$ cat config.mk
export PLATFORM = asap7
export DESIGN_NAME = acc_store_unit
export DESIGN_NICKNAME = d
export VERILOG_FILES = /design/src/rtl/acc_store_pkg.sv /design/src/rtl/acc_store_timer.sv /design/src/rtl/acc_store_unit.sv
export SDC_FILE = /design/constraint.sdc
export NUM_CORES = 1
export LEC_CHECK = 0
export BUFFER_PORTS_ARGS = -buffer_cell BUFx2_ASAP7_75t_R
export CAP_MARGIN = 20
export CORE_ASPECT_RATIO = 1.4
export CORE_MARGIN = 3
export CORE_UTILIZATION = 45
export CORNER = WC
export CTS_CLUSTER_DIAMETER = 8
export DETAILED_ROUTE_END_ITERATION = 7
export PLACE_DENSITY_LB_ADDON = 0.2
export SETUP_SLACK_MARGIN = 15.0
export SLEW_MARGIN = 0
export SYNTH_ARGS = -nofsm -noshare
export SYNTH_HDL_FRONTEND = slang
export SYNTH_SLANG_ARGS = --single-unit
export TNS_END_PERCENT = 20
$ cat constraint.sdc
# times in ps, capacitances in fF
create_clock -name clk -period 270 [get_ports clk]
set_clock_uncertainty 10 [all_clocks]
set_input_delay 40.5 -clock clk [delete_from_list [all_inputs] [get_ports clk]]
set_output_delay 40.5 -clock clk [all_outputs]
set_load 2 [all_outputs]
$ cat src/rtl/acc_store_pkg.sv
// acc_store_pkg: shared state encoding and default sizing for the accumulator store port.
package acc_store_pkg;

    typedef enum logic [1:0] {IDLE, REQ, DONE} state_e;

    localparam int DEF_DATA_W      = 16;
    localparam int DEF_ADDR_W      = 12;
    localparam int DEF_TIMEOUT_CYC = 15;

endpackage

$ cat src/rtl/acc_store_timer.sv
// acc_store_timer: counts ack-wait cycles; expired_o flags the cycle that reaches LIMIT.
module acc_store_timer
    import acc_store_pkg::*;
#(
    parameter int LIMIT = DEF_TIMEOUT_CYC
) (
    input  logic clk,
    input  logic rst,
    input  logic clr_i,
    input  logic en_i,
    output logic expired_o
);

    localparam int CW = $clog2(LIMIT + 1);

    logic [CW-1:0] cnt_q;

    always_ff @(posedge clk or negedge rst) begin
        if (!rst)        cnt_q <= '0;
        else if (clr_i)  cnt_q <= '0;
        else if (en_i)   cnt_q <= cnt_q + CW'(1);
    end

    // cnt_q holds completed wait cycles, so the LIMIT-th one is the current cycle
    assign expired_o = en_i && (cnt_q == CW'(LIMIT - 1));

endmodule

$ cat src/rtl/acc_store_unit.sv
// acc_store_unit: captures ACC and address on start, writes them to memory via req/ack.
// Optional ack-wait timeout enabled by defining ACC_STORE_TIMEOUT_EN.
module acc_store_unit
    import acc_store_pkg::*;
#(
    parameter int DATA_W      = DEF_DATA_W,
    parameter int ADDR_W      = DEF_ADDR_W,
    parameter int TIMEOUT_CYC = DEF_TIMEOUT_CYC
) (
    input  logic              clk,
    input  logic              rst,
    input  logic              start,
    input  logic [ADDR_W-1:0] addr,
    input  logic [DATA_W-1:0] acc_data,
    output logic              busy,
    output logic              done,
    output logic              err,
    input  logic              err_clr,
    output logic              mem_req,
    output logic              mem_we,
    output logic [ADDR_W-1:0] mem_addr,
    output logic [DATA_W-1:0] mem_wdata,
    input  logic              mem_ack
);

    state_e            state_q, state_d;
    logic [ADDR_W-1:0] addr_q, addr_d;
    logic [DATA_W-1:0] wdata_q, wdata_d;
    logic              err_q, err_d;
    logic              cap, timeout;

`ifdef ACC_STORE_TIMEOUT_EN
    acc_store_timer #(.LIMIT(TIMEOUT_CYC)) u_timer (
        .clk       (clk),
        .rst       (rst),
        .clr_i     (state_q != REQ),
        .en_i      (mem_req & ~mem_ack),
        .expired_o (timeout)
    );
`else
    logic timeout_unused;
    assign timeout_unused = |TIMEOUT_CYC;
    assign timeout        = 1'b0;
`endif

    // A start in DONE chains straight into the next store; in REQ it is an overrun
    assign cap     = start && (state_q != REQ);
    assign state_d = cap ? REQ :
                     (state_q == REQ) ? (mem_ack ? DONE : (timeout ? IDLE : REQ)) : IDLE;
    assign addr_d  = cap ? addr : addr_q;
    assign wdata_d = cap ? acc_data : wdata_q;
    assign err_d   = (start && state_q == REQ) || timeout || (err_q && !err_clr);

    always_ff @(posedge clk or negedge rst) begin
        if (!rst) begin
            state_q <= IDLE;
            addr_q  <= '0;
            wdata_q <= '0;
            err_q   <= 1'b0;
        end else begin
            state_q <= state_d;
            addr_q  <= addr_d;
            wdata_q <= wdata_d;
            err_q   <= err_d;
        end
    end

    assign mem_req   = (state_q == REQ);
    assign mem_we    = mem_req;
    assign busy      = (state_q != IDLE);
    assign done      = (state_q == DONE);
    assign err       = err_q;
    assign mem_addr  = addr_q;
    assign mem_wdata = wdata_q;

endmodule

==> results.md, run 1 <==
- Status: complete, but fails checks
- Failing checks: negative setup slack
- Starting Density: between 40% and 50%
- Critical Path RT: around 220 ps
- Crit path DAT: ~290 ps
- Power density cells: 12,050 mW/mm^2
- Gate power share: around 46%
- Leak Pwr: roughly 340 nW
- Share of layout cells above drive strength 1: a little over half
- Seq/Total Area, Yosys: a little over half
- Root buf cell: BUFx2
- Hold path depth: 4
- Inst Count DP: ~300
- CP Class: flip-flop to output port
- Routed via count: ~1,800
- Internal power: 0.0002625 W
- Number of remaining DRC errors: 0
- Placer congestion estimate: 0.4841
- Routed wire length: 616 microns
- Drt first pass iters: 4
- Flops & latches, synth: 31
- Total CTS buffers: 5
- Fmax: a little under 3 GHz
- Hold violation count in the final report: 0
- Syn Area/Cell: between 0.1 and 0.15 sq um
- IO buf count: 65
- Hold WC Path Type: input pin to flip-flop
- Synth cell types: 18
- Vias per Instance: 5.556
- Area growth syn-to-layout: 48.66%
- Slew Limit Headroom: around a third
- Final std cells w/o fill: 320
- Largest net degree at the start of global routing: 32
- RSZ-0062 raised after global routing: true
- Sink Count: 31
- IO Pins: 66
- Gr ovfl total: 0
- Clock slew at reported path FFs: 43 ps
- Final Cycle Share: 126.6%
- Ys Warns: 1
- Switch Pwr: roughly 0.00013 W
- CTS tree: done
- Setup crit start kind: flip-flop
- Sequential group share of total power: a little over a third
- First-pass GRT wire length: about 900 microns
- Initial DRC Count: 54
- Post-DP HPWL: approximately 470 microns
- Critical Path Sink Type: output port
- Die ar.: between 150 and 200 sq um
- Critical path fanouts, max: 4
- Final slew viol count: 0
- Final TNS setup: -1627 ps
- Worst Slack Setup Final: -71.92 ps
- Die Y: ~14 microns
- Die X: between 10 and 15 microns
- Worst-Margin Slew: around 210 ps
- Mapped Area: 21.72 sq um
- Htree depth: 2
- # diodes: 0
- Detail-routed net length per standard cell: 1.925 microns
- Mapped Cells: between 100 and 150
- Post-DRT Antenna Nets: 0
- CTS max path bufs: 2
- Worst-case vdd ir drop: 6.151 mV
- Fin crit period: 341.9 ps
- Final hold slack: 4.472 ps
- Clock insertion delay at the later pin of the skew report: 73 ps
- R2r worst-path depth: 6
- Final Setup Violations: 62
- Row count: 29
- Switch share: about a third
- Core Region: about 46 sq um
- MaxCap Viol Count: 0
- Vias in the first global route: 1,749
- Clock power frac: between 10% and 20%
- Fin nets: about 290
- GRT Total Usage: roughly 4.4%
-- critical path: stages (launching register included) --
cell and delay, ps:
DFFASRHQNx1 107, BUFx6f 40, INVx2 15, AND2x4 31
BUFx6f 24
-- kinds of logic after synthesis --
group                  synth area share (%)
AND/OR/NAND/NOR                       2.416
flip-flops                            54.09
AO/OA/AOI/OAI                         28.46
other                                0.2013
buffers and inverters                 14.83
-- worst paths after layout --
kind	startpoint	endpoint	slack, ps
setup / recovery	state_q[0]	mem_req	-72
hold / removal	err_clr	err	4
hold reg to reg	mem_wdata[14]	mem_wdata[14]	75
min in group asynchronous	rst	mem_wdata[6]	9
max in group asynchronous	rst	mem_wdata[1]	187
setup reg to reg	state_q[1]	mem_wdata[6]	-52
-- cell usage after synthesis --
cell type,n,share of area (%)
AO21x1,15,6.0
DFFASRHQNx1,31,54
OR3x1,1,0.40
AO32x1,1,0.54
BUFx3,1,0.40
BUFx12f,1,1.2
AO21x2,10,4.7
NAND2x1,2,0.81
BUFx6f,6,4.0
OAI21x1,1,0.54
AOI21x1,3,1.6
AND2x2,2,0.81
AND3x1,1,0.40
INVx1,34,6.8
BUFx2,6,2.0
INVx3,1,0.34
OA211x2,28,15
TIEHIx1,1,0.20
-- routing by layer --
metal | routed length (microns) | share of wire [%] | up-vias | GRT usage, %
M5 | 70 | 11 | 0 | 2.961
M1 | - | - | 675 | -
M4 | 92 | 15 | 47 | 3.753
M3 | 274 | 44 | 111 | 7.954
M2 | 179 | 29 | 945 | 7.146
M7 | 0 | 0 | - | 0
M6 | 0 | 0 | 0 | 0
-- final cells by class --
class,count,area (sq um)
sequential,31,11.75
multi-input combinational,64,6.823
fill,248,13.37
tap,58,1.691
inverter,35,1.575
timing repair buffer,93,8.311
clock buffer,8,0.7873
tie,31,1.356
-- metrics by stage --
stage               instance area (sq um)  total power [W]  setup WS, ps  util (%)
CTS                                 31.74        0.0003880        -72.65     69.51
global placement                    28.94        0.0002910        -21.62     63.38
floorplan                           23.04        0.0002409        -32.16         -
finish                              32.29        0.0003892        -71.92     70.72
global route                        32.29        0.0004060        -85.54     70.72
detailed placement                  28.94        0.0002914        -24.22     63.38
-- what timing repair did --
action	4_1_cts	5_1_grt
setup buffers	7	1
cloned	3	1
hold buffers	3	2
pin swaps	24	1
endpoints found under the setup margin	64	62
hold endpoints to repair	34	2
gates resized for setup	52	3
-- power by group through the flow --
stage                     Combinational (W)  Clock (W)  Sequential [W]
final                              0.000178  0.0000714        0.000140
after global routing               0.000189  0.0000761        0.000141
after CTS                          0.000176  0.0000720        0.000140
after detailed placement           0.000148          0        0.000143
after global placement             0.000148          0        0.000143
after floorplan                   0.0000984          0        0.000143
-- sequential cells by signal (all words and copies together) (netlist names) --
signal and flops:
state_q 2, mem_addr 12, err 1, mem_wdata 16
-- cell usage in the layout, fill, tap and decap left out --
cell | synthesis | final
INVx2 | 0 | 1
AO21x1 | 15 | 15
OAI21x1 | 1 | 1
AND2x4 | 0 | 2
OR3x1 | 1 | 1
TIEHIx1 | 1 | 31
BUFx3 | 1 | 37
AOI21x1 | 3 | 3
BUFx2 | 6 | 50
AND3x1 | 1 | 1
NAND2x1 | 2 | 2
DFFASRHQNx1 | 31 | 31
AO21x2 | 10 | 10
BUFx8 | 0 | 2
INVx1 | 34 | 33
OA211x2 | 28 | 28
BUFx6f | 6 | 11
BUFx12f | 1 | 1
INVx3 | 1 | 1
AO32x1 | 1 | 1
Power figures use the tool's default switching activity.
==> run 2, diff against run 1 <==
--- a/config.mk
+++ b/config.mk
@@ -9,10 +9,11 @@
 export CAP_MARGIN = 20
 export CORE_ASPECT_RATIO = 1.4
 export CORE_MARGIN = 3
-export CORE_UTILIZATION = 45
+export CORE_UTILIZATION = 50
 export CORNER = WC
 export CTS_CLUSTER_DIAMETER = 8
 export DETAILED_ROUTE_END_ITERATION = 7
+export GPL_TIMING_DRIVEN = 0
 export PLACE_DENSITY_LB_ADDON = 0.2
 export SETUP_SLACK_MARGIN = 15.0
 export SLEW_MARGIN = 0
==> constraint.sdc (replaced) <==
# times in ps, capacitances in fF
create_clock -name clk -period 402 [get_ports clk]
set_clock_uncertainty 10 [all_clocks]
set_input_delay 60.3 -clock clk [delete_from_list [all_inputs] [get_ports clk]]
set_output_delay 60.3 -clock clk [all_outputs]
set_load 2 [all_outputs]
==> run 2 against run 1 <==
Compared with the run above: the flow finishes with violations (negative hold slack); register-to-register slack better by 110 ps; setup slack better by 99 ps; worst hold slack worse by 4.8 ps; clock-buffer cell count stayed put; critical endpoint is now mem_we; largest power group unchanged.
==> results.md, run 2 (same netlist as run 1, synthesis figures left out) <==
- Status: complete, but fails checks
- Failing checks: negative hold slack
- Critical path fanouts, max: 3 (-1)
- Fin crit period: 374.8 ps
- Vias in the first global route: 1,734 (-0.86%)
- Gate power share: 40.5% (-5.3 points)
- Critical Path Sink Type: output port
- Post-DRT Antenna Nets: 0 (unchanged)
- Die ar.: 159.6 sq um (-5.4%)
- Starting Density: 54.10% (+6.5 points)
- Power density cells: 8299 mW/mm^2 (-31%)
- Die X: 11.57 microns (-2.5%)
- Placer congestion estimate: 0.4901 (+1.2%)
- Most common cell after layout, fill and taps aside: BUFx2
- Worst Slack Setup Final: 27.17 ps (+99.09 ps)
- Drt first pass iters: 4 (unchanged)
- # diodes: 0 (unchanged)
- Hold violation count in the final report: 1 (+1)
- Final TNS setup: 0 ps (+1627 ps)
- Die Y: 13.80 microns (-3.0%)
- Internal power: 0.0001730 W (-34%)
- Crit path DAT: 305 ps (+13 ps)
- Switch Pwr: 0.00008226 W (-35%)
- Pre-CTS setup slack: 78.34 ps (+102.6 ps)
- Clock slew at reported path FFs: 48 ps (+5 ps)
- Detail-routed net length per standard cell: 1.902 microns (-1.2%)
- Share of layout cells above drive strength 1: 52.57% (-2.0 points)
- Root buf cell: BUFx2
- Commonest cells after routing, fill and taps aside: 78 x BUFx2, 34 x INVx1, 31 x DFFASRHQNx1, 31 x TIEHIx1, 28 x OA211x2
- Sequential group share of total power: 36.9% (+1.0 points)
- CP Class: flip-flop to output port
- Vias per Instance: 5.586 (+0.54%)
- IO buf count: 65 (unchanged)
- Final Cycle Share: 93.24%
- Final slew viol count: 0 (unchanged)
- MaxCap Viol Count: 0 (unchanged)
- RSZ-0062 raised after global routing: true
- Final hold slack: -0.3523 ps (-4.825 ps)
- Worst-case vdd ir drop: 4.223 mV (-31%)
- Hold WC Path Type: input pin to async pin
- CTS tree: done
- Sink Count: 31 (unchanged)
- Initial DRC Count: 45 (-17%)
- Total CTS buffers: 5 (unchanged)
- GRT Total Usage: 4.446% (+0.072 points)
- Switch share: 32.19% (-0.29 points)
- CTS max path bufs: 2 (unchanged)
- Leak Pwr: 304.1 nW (-10%)
- Critical Path RT: 332 ps (+112 ps)
- Gr ovfl total: 0 (unchanged)
- Htree depth: 2 (unchanged)
- Fillers: 220 (-11%)
- Area growth syn-to-layout: 41.75%
- Core Region: 40.15 sq um (-12%)
- Slew Limit Headroom: 36.01% (+2.3 points)
- Max reg flops: 16 (unchanged)
- Clock insertion delay at the later pin of the skew report: 74 ps (about the same)
- Post-DP Area: 29.35 sq um (+1.4%)
- IO Pins: 66 (unchanged)
- Setup crit start kind: flip-flop
- Row count: 27 (-6.9%)
- Design area: 30.79 sq um (-4.6%)
- Fmax: 2.668 GHz
- Routed via count: 1,715 (-3.5%)
- Worst-Margin Slew: 204.8 ps (-7.372 ps)
- Number of remaining DRC errors: 0 (unchanged)
- Routed wire length: 584 microns (-5.2%)
- First-pass GRT wire length: 894 microns (-2.5%)
- Largest net degree at the start of global routing: 32 (unchanged)
- Clock power frac: 22.6% (+4.2 points)
- Post-DP HPWL: 476.1 microns (+2.2%)
- Fin nets: 285 (-3.1%)
- Final Setup Violations: 0 (-100%)
-- run 2: power groups by stage --
stage               combinational, W  sequential [W]  clock [W]
floorplan                  0.0000661       0.0000958          0
global placement            0.000101       0.0000964          0
detailed placement          0.000102       0.0000969          0
CTS                         0.000104       0.0000943  0.0000583
global route                0.000111       0.0000952  0.0000605
finish                      0.000104       0.0000942  0.0000578
-- run 2: metal layers --
metal	global-route usage [%]	wire length (microns)	up-vias
M7	0	0	-
M6	0	0	0
M5	3.436	72	0
M4	3.813	90	48
M3	7.810	247	108
M2	7.194	173	902
M1	-	-	657
-- run 2: layout make-up --
class	instances	area (sq um)	area share, %
plain buffers	14	1.691	5.492
clock buffers	8	0.9769	3.172
inverters	35	1.560	5.066
multi-input cells	64	6.707	21.78
flip-flops and latches	31	11.75	38.16
well taps	54	1.575	5.114
tie cells	31	1.356	4.403
repair buffers	70	5.176	16.81
-- run 2: what timing repair did --
item | 4_1_cts | 5_1_grt
setup buffers | 3 | 1
hold buffers | 1 | 0
endpoints found under the setup margin | 3 | 2
resized for setup | 0 | 4
hold endpoints to repair | 2 | 0
-- run 2: worst paths after layout --
path,from,endpoint,slack [ps],cells past startpoint
max,state_q[0],mem_we,27,4
min,rst,mem_wdata[1],-0.4,1
max reg2reg,state_q[1],mem_wdata[6],62,6
min reg2reg,mem_wdata[0],mem_wdata[0],73,1
max in group asynchronous,rst,mem_addr[4],325,1
min in group clk,acc_data[0],mem_wdata[0],23,4
-- run 2: worst max-delay path, stage by stage (launching register included) --
cell         delay, ps
DFFASRHQNx1        109
INVx1               32
AND2x2              39
BUFx3               27
BUFx6f              23
-- run 2: stage by stage --
| stage | cells | utilization [%] | total power (W) |
|---|---|---|---|
| global route | 307 | 76.69 | 0.0002662 |
| CTS | 306 | 76.25 | 0.0002567 |
| detailed placement | 294 | 73.09 | 0.0001984 |
| global placement | 294 | 73.09 | 0.0001975 |
| finish | 307 | 76.69 | 0.0002556 |
| floorplan | 175 | - | 0.0001619 |
==> run 3, diff against run 2 <==
--- a/config.mk
+++ b/config.mk
@@ -16,6 +16,7 @@
 export GPL_TIMING_DRIVEN = 0
 export PLACE_DENSITY_LB_ADDON = 0.2
 export SETUP_SLACK_MARGIN = 15.0
+export SKIP_CTS_REPAIR_TIMING = 1
 export SLEW_MARGIN = 0
 export SYNTH_ARGS = -nofsm -noshare
 export SYNTH_HDL_FRONTEND = slang
==> constraint.sdc (replaced) <==
# times in ps, capacitances in fF
create_clock -name clk -period 410 [get_ports clk]
set_clock_uncertainty 10 [all_clocks]
set_input_delay 61.5 -clock clk [delete_from_list [all_inputs] [get_ports clk]]
set_output_delay 61.5 -clock clk [all_outputs]
set_load 2 [all_outputs]
==> run 3 against run 2 <==
Compared with the run above: the run now ends clean; combinational power fell by 4%; sequential share of layout area is 0.27 points higher; sequential cell count unchanged; total power decreased by 2.6%; final cell count decreased by 0.98%; critical path depth did not move; clock-buffer cell count did not move; critical path type unchanged; critical endpoint unchanged; first-iteration DRC count decreased by 8.9%; worst hold slack gained 1.0 ps; sequential power fell by 1%; via count up 0.17%; non-clock buffer count fell by 3.
==> results.md, run 3 (same netlist as run 1, synthesis figures left out) <==
- Status: complete, no violations
- Placer congestion estimate: 0.4901 (unchanged)
- Most common cell after layout, fill and taps aside: BUFx2
- Row count: 27 (unchanged)
- CP cell instances: INVx1 > AND2x2 > BUFx3 > BUFx6f
- Largest net degree at the start of global routing: 32 (unchanged)
- IO Pins: 66 (unchanged)
- Detail-routed net length per standard cell: 1.888 microns (-0.74%)
- Die ar.: 159.6 sq um (unchanged)
- Commonest cells after routing, fill and taps aside: 75 x BUFx2, 34 x INVx1, 31 x DFFASRHQNx1, 31 x TIEHIx1, 28 x OA211x2
- Initial DRC Count: 41 (-8.9%)
- Fin nets: 282 (-1.1%)
- Critical Path RT: 339 ps (+7 ps)
- Sink Count: 31 (unchanged)
- Worst-case vdd ir drop: 4.134 mV (-2.1%)
- Worst path slowest cell: DFFASRHQNx1
- Fin crit period: approximately 400 ps
- Post-DP HPWL: 476.1 microns (unchanged)
- Number of remaining DRC errors: 0 (unchanged)
- Fillers: 226 (+2.7%)
- Share of layout cells above drive strength 1: 52.00% (-0.57 points)
- Root buf cell: BUFx2
- Critical path fanouts, max: 6 (+3)
- Final hold slack: 0.6482 ps (+1.000 ps)
- Hold violation count in the final report: 0 (-1)
- CP Class: flip-flop to output port
- # diodes: 0 (unchanged)
- CP peak stage delay: 126 ps (+18 ps)
- Vias per Instance: 5.651 (+1.2%)
- Fmax: around 2.5 GHz
- CTS tree: done
- Sequential cell area: 11.75 sq um (unchanged)
- Final Setup Violations: 0 (unchanged)
- Die X: 11.57 microns (unchanged)
- Leak Pwr: 300.1 nW (-1.3%)
- Total CTS buffers: 5 (unchanged)
- Slew Limit Headroom: 36.25% (+0.25 points)
- Clock insertion delay at the later pin of the skew report: 74 ps (about the same)
- Vias in the first global route: 1,713 (-1.2%)
- Gr ovfl total: 0 (unchanged)
- Worst-Margin Slew: 204.0 ps (-0.7844 ps)
- Pre-CTS setup slack: 86.30 ps (+7.957 ps)
- Hold WC Path Type: input pin to async pin
- Htree depth: 2 (unchanged)
- Final slew viol count: 0 (unchanged)
- Area growth syn-to-layout: 40.74%
- IO buf count: 65 (unchanged)
- Power density cells: 8144 mW/mm^2 (-1.9%)
- Max reg flops: 16 (unchanged)
- Crit path DAT: 328 ps (+23 ps)
- MaxCap Viol Count: 0 (unchanged)
- Final TNS setup: 0 ps (unchanged)
- Area of the multi-input gates: 6.707 sq um (unchanged)
- Post-DRT Antenna Nets: 0 (unchanged)
- CTS max path bufs: 2 (unchanged)
- Design area: 30.57 sq um (-0.71%)
- Setup crit start kind: flip-flop
- Starting Density: 54.10% (unchanged)
- Routed via count: 1,718 (+0.17%)
- Drt first pass iters: 4 (unchanged)
- Worst Slack Setup Final: 10.62 ps (-16.55 ps)
- Final Cycle Share: a little over nine tenths
- Die Y: 13.80 microns (unchanged)
- First-pass GRT wire length: 889 microns (-0.56%)
- RSZ-0062 raised after global routing: true
- GRT Total Usage: 4.425% (-0.021 points)
- Routed wire length: 574 microns (-1.7%)
- Post-DP Area: 29.35 sq um (unchanged)
- Core Region: 40.15 sq um (unchanged)
- Critical Path Sink Type: output port
- Clock slew at reported path FFs: 48 ps (about the same)
[run 3: changes by cell type in the layout (fill, tap and decap cells not counted), sizes merged]
cell  previous run  this run
BUF             92        89
[run 3: layout make-up]
class / instances / area share [%]
sequential: 31 / 38.44
timing repair buffer: 67 / 16.21
inverter: 35 / 5.103
buffer: 14 / 5.532
tie: 31 / 4.435
tap: 54 / 5.150
clock buffer: 8 / 3.195
multi-input combinational: 64 / 21.94
[run 3: worst max-delay path: cells and delay by family (launching register included)]
| family | cells | cell delay [ps] |
|---|---|---|
| flops | 1 | 126 |
| buf+inv | 3 | 86 |
| simple gates | 1 | 40 |
[run 3: worst paths after layout]
kind | startpoint | to | slack, ps | cells past startpoint
worst max-delay path | state_q[0] | mem_we | 11 | 4
worst min-delay path | rst | mem_wdata[1] | 0.6 | 1
worst max register to register | state_q[1] | mem_wdata[6] | 99 | 5
worst min register to register | mem_wdata[0] | mem_wdata[0] | 73 | 1
max in group asynchronous | rst | mem_addr[4] | 333 | 1
min in group clk | mem_ack | state_q[1] | 23 | 3
[run 3: metrics by stage]
step / std cells / power [W] / utilization, %
3_5_place_dp: 294 / 0.0001945 / 73.09
4_1_cts: 302 / 0.0002504 / 75.53
3_3_place_gp: 294 / 0.0001937 / 73.09
5_1_grt: 304 / 0.0002596 / 76.14
2_1_floorplan: 175 / 0.0001587 / -
6_report: 304 / 0.0002490 / 76.14
[run 3: where the power goes]
group / switching [W] / leakage (nW) / internal [W] / total, W
Sequential: 0.00000692 / 73.0 / 0.0000858 / 0.0000928
Clock: 0.0000229 / 17.4 / 0.0000336 / 0.0000566
Combinational: 0.0000501 / 210 / 0.0000493 / 0.0000997
Total: 0.0000800 / 300 / 0.000169 / 0.000249
[run 3: layer usage]
metal	wire [microns]	part of all wire (%)	track usage [%]	vias to the layer above
M4	92	16	3.838	45
M3	241	42	7.699	113
M1	-	-	-	651
M7	0	0	0	-
M5	71	12	3.436	0
M6	0	0	0	0
M2	168	29	7.194	909
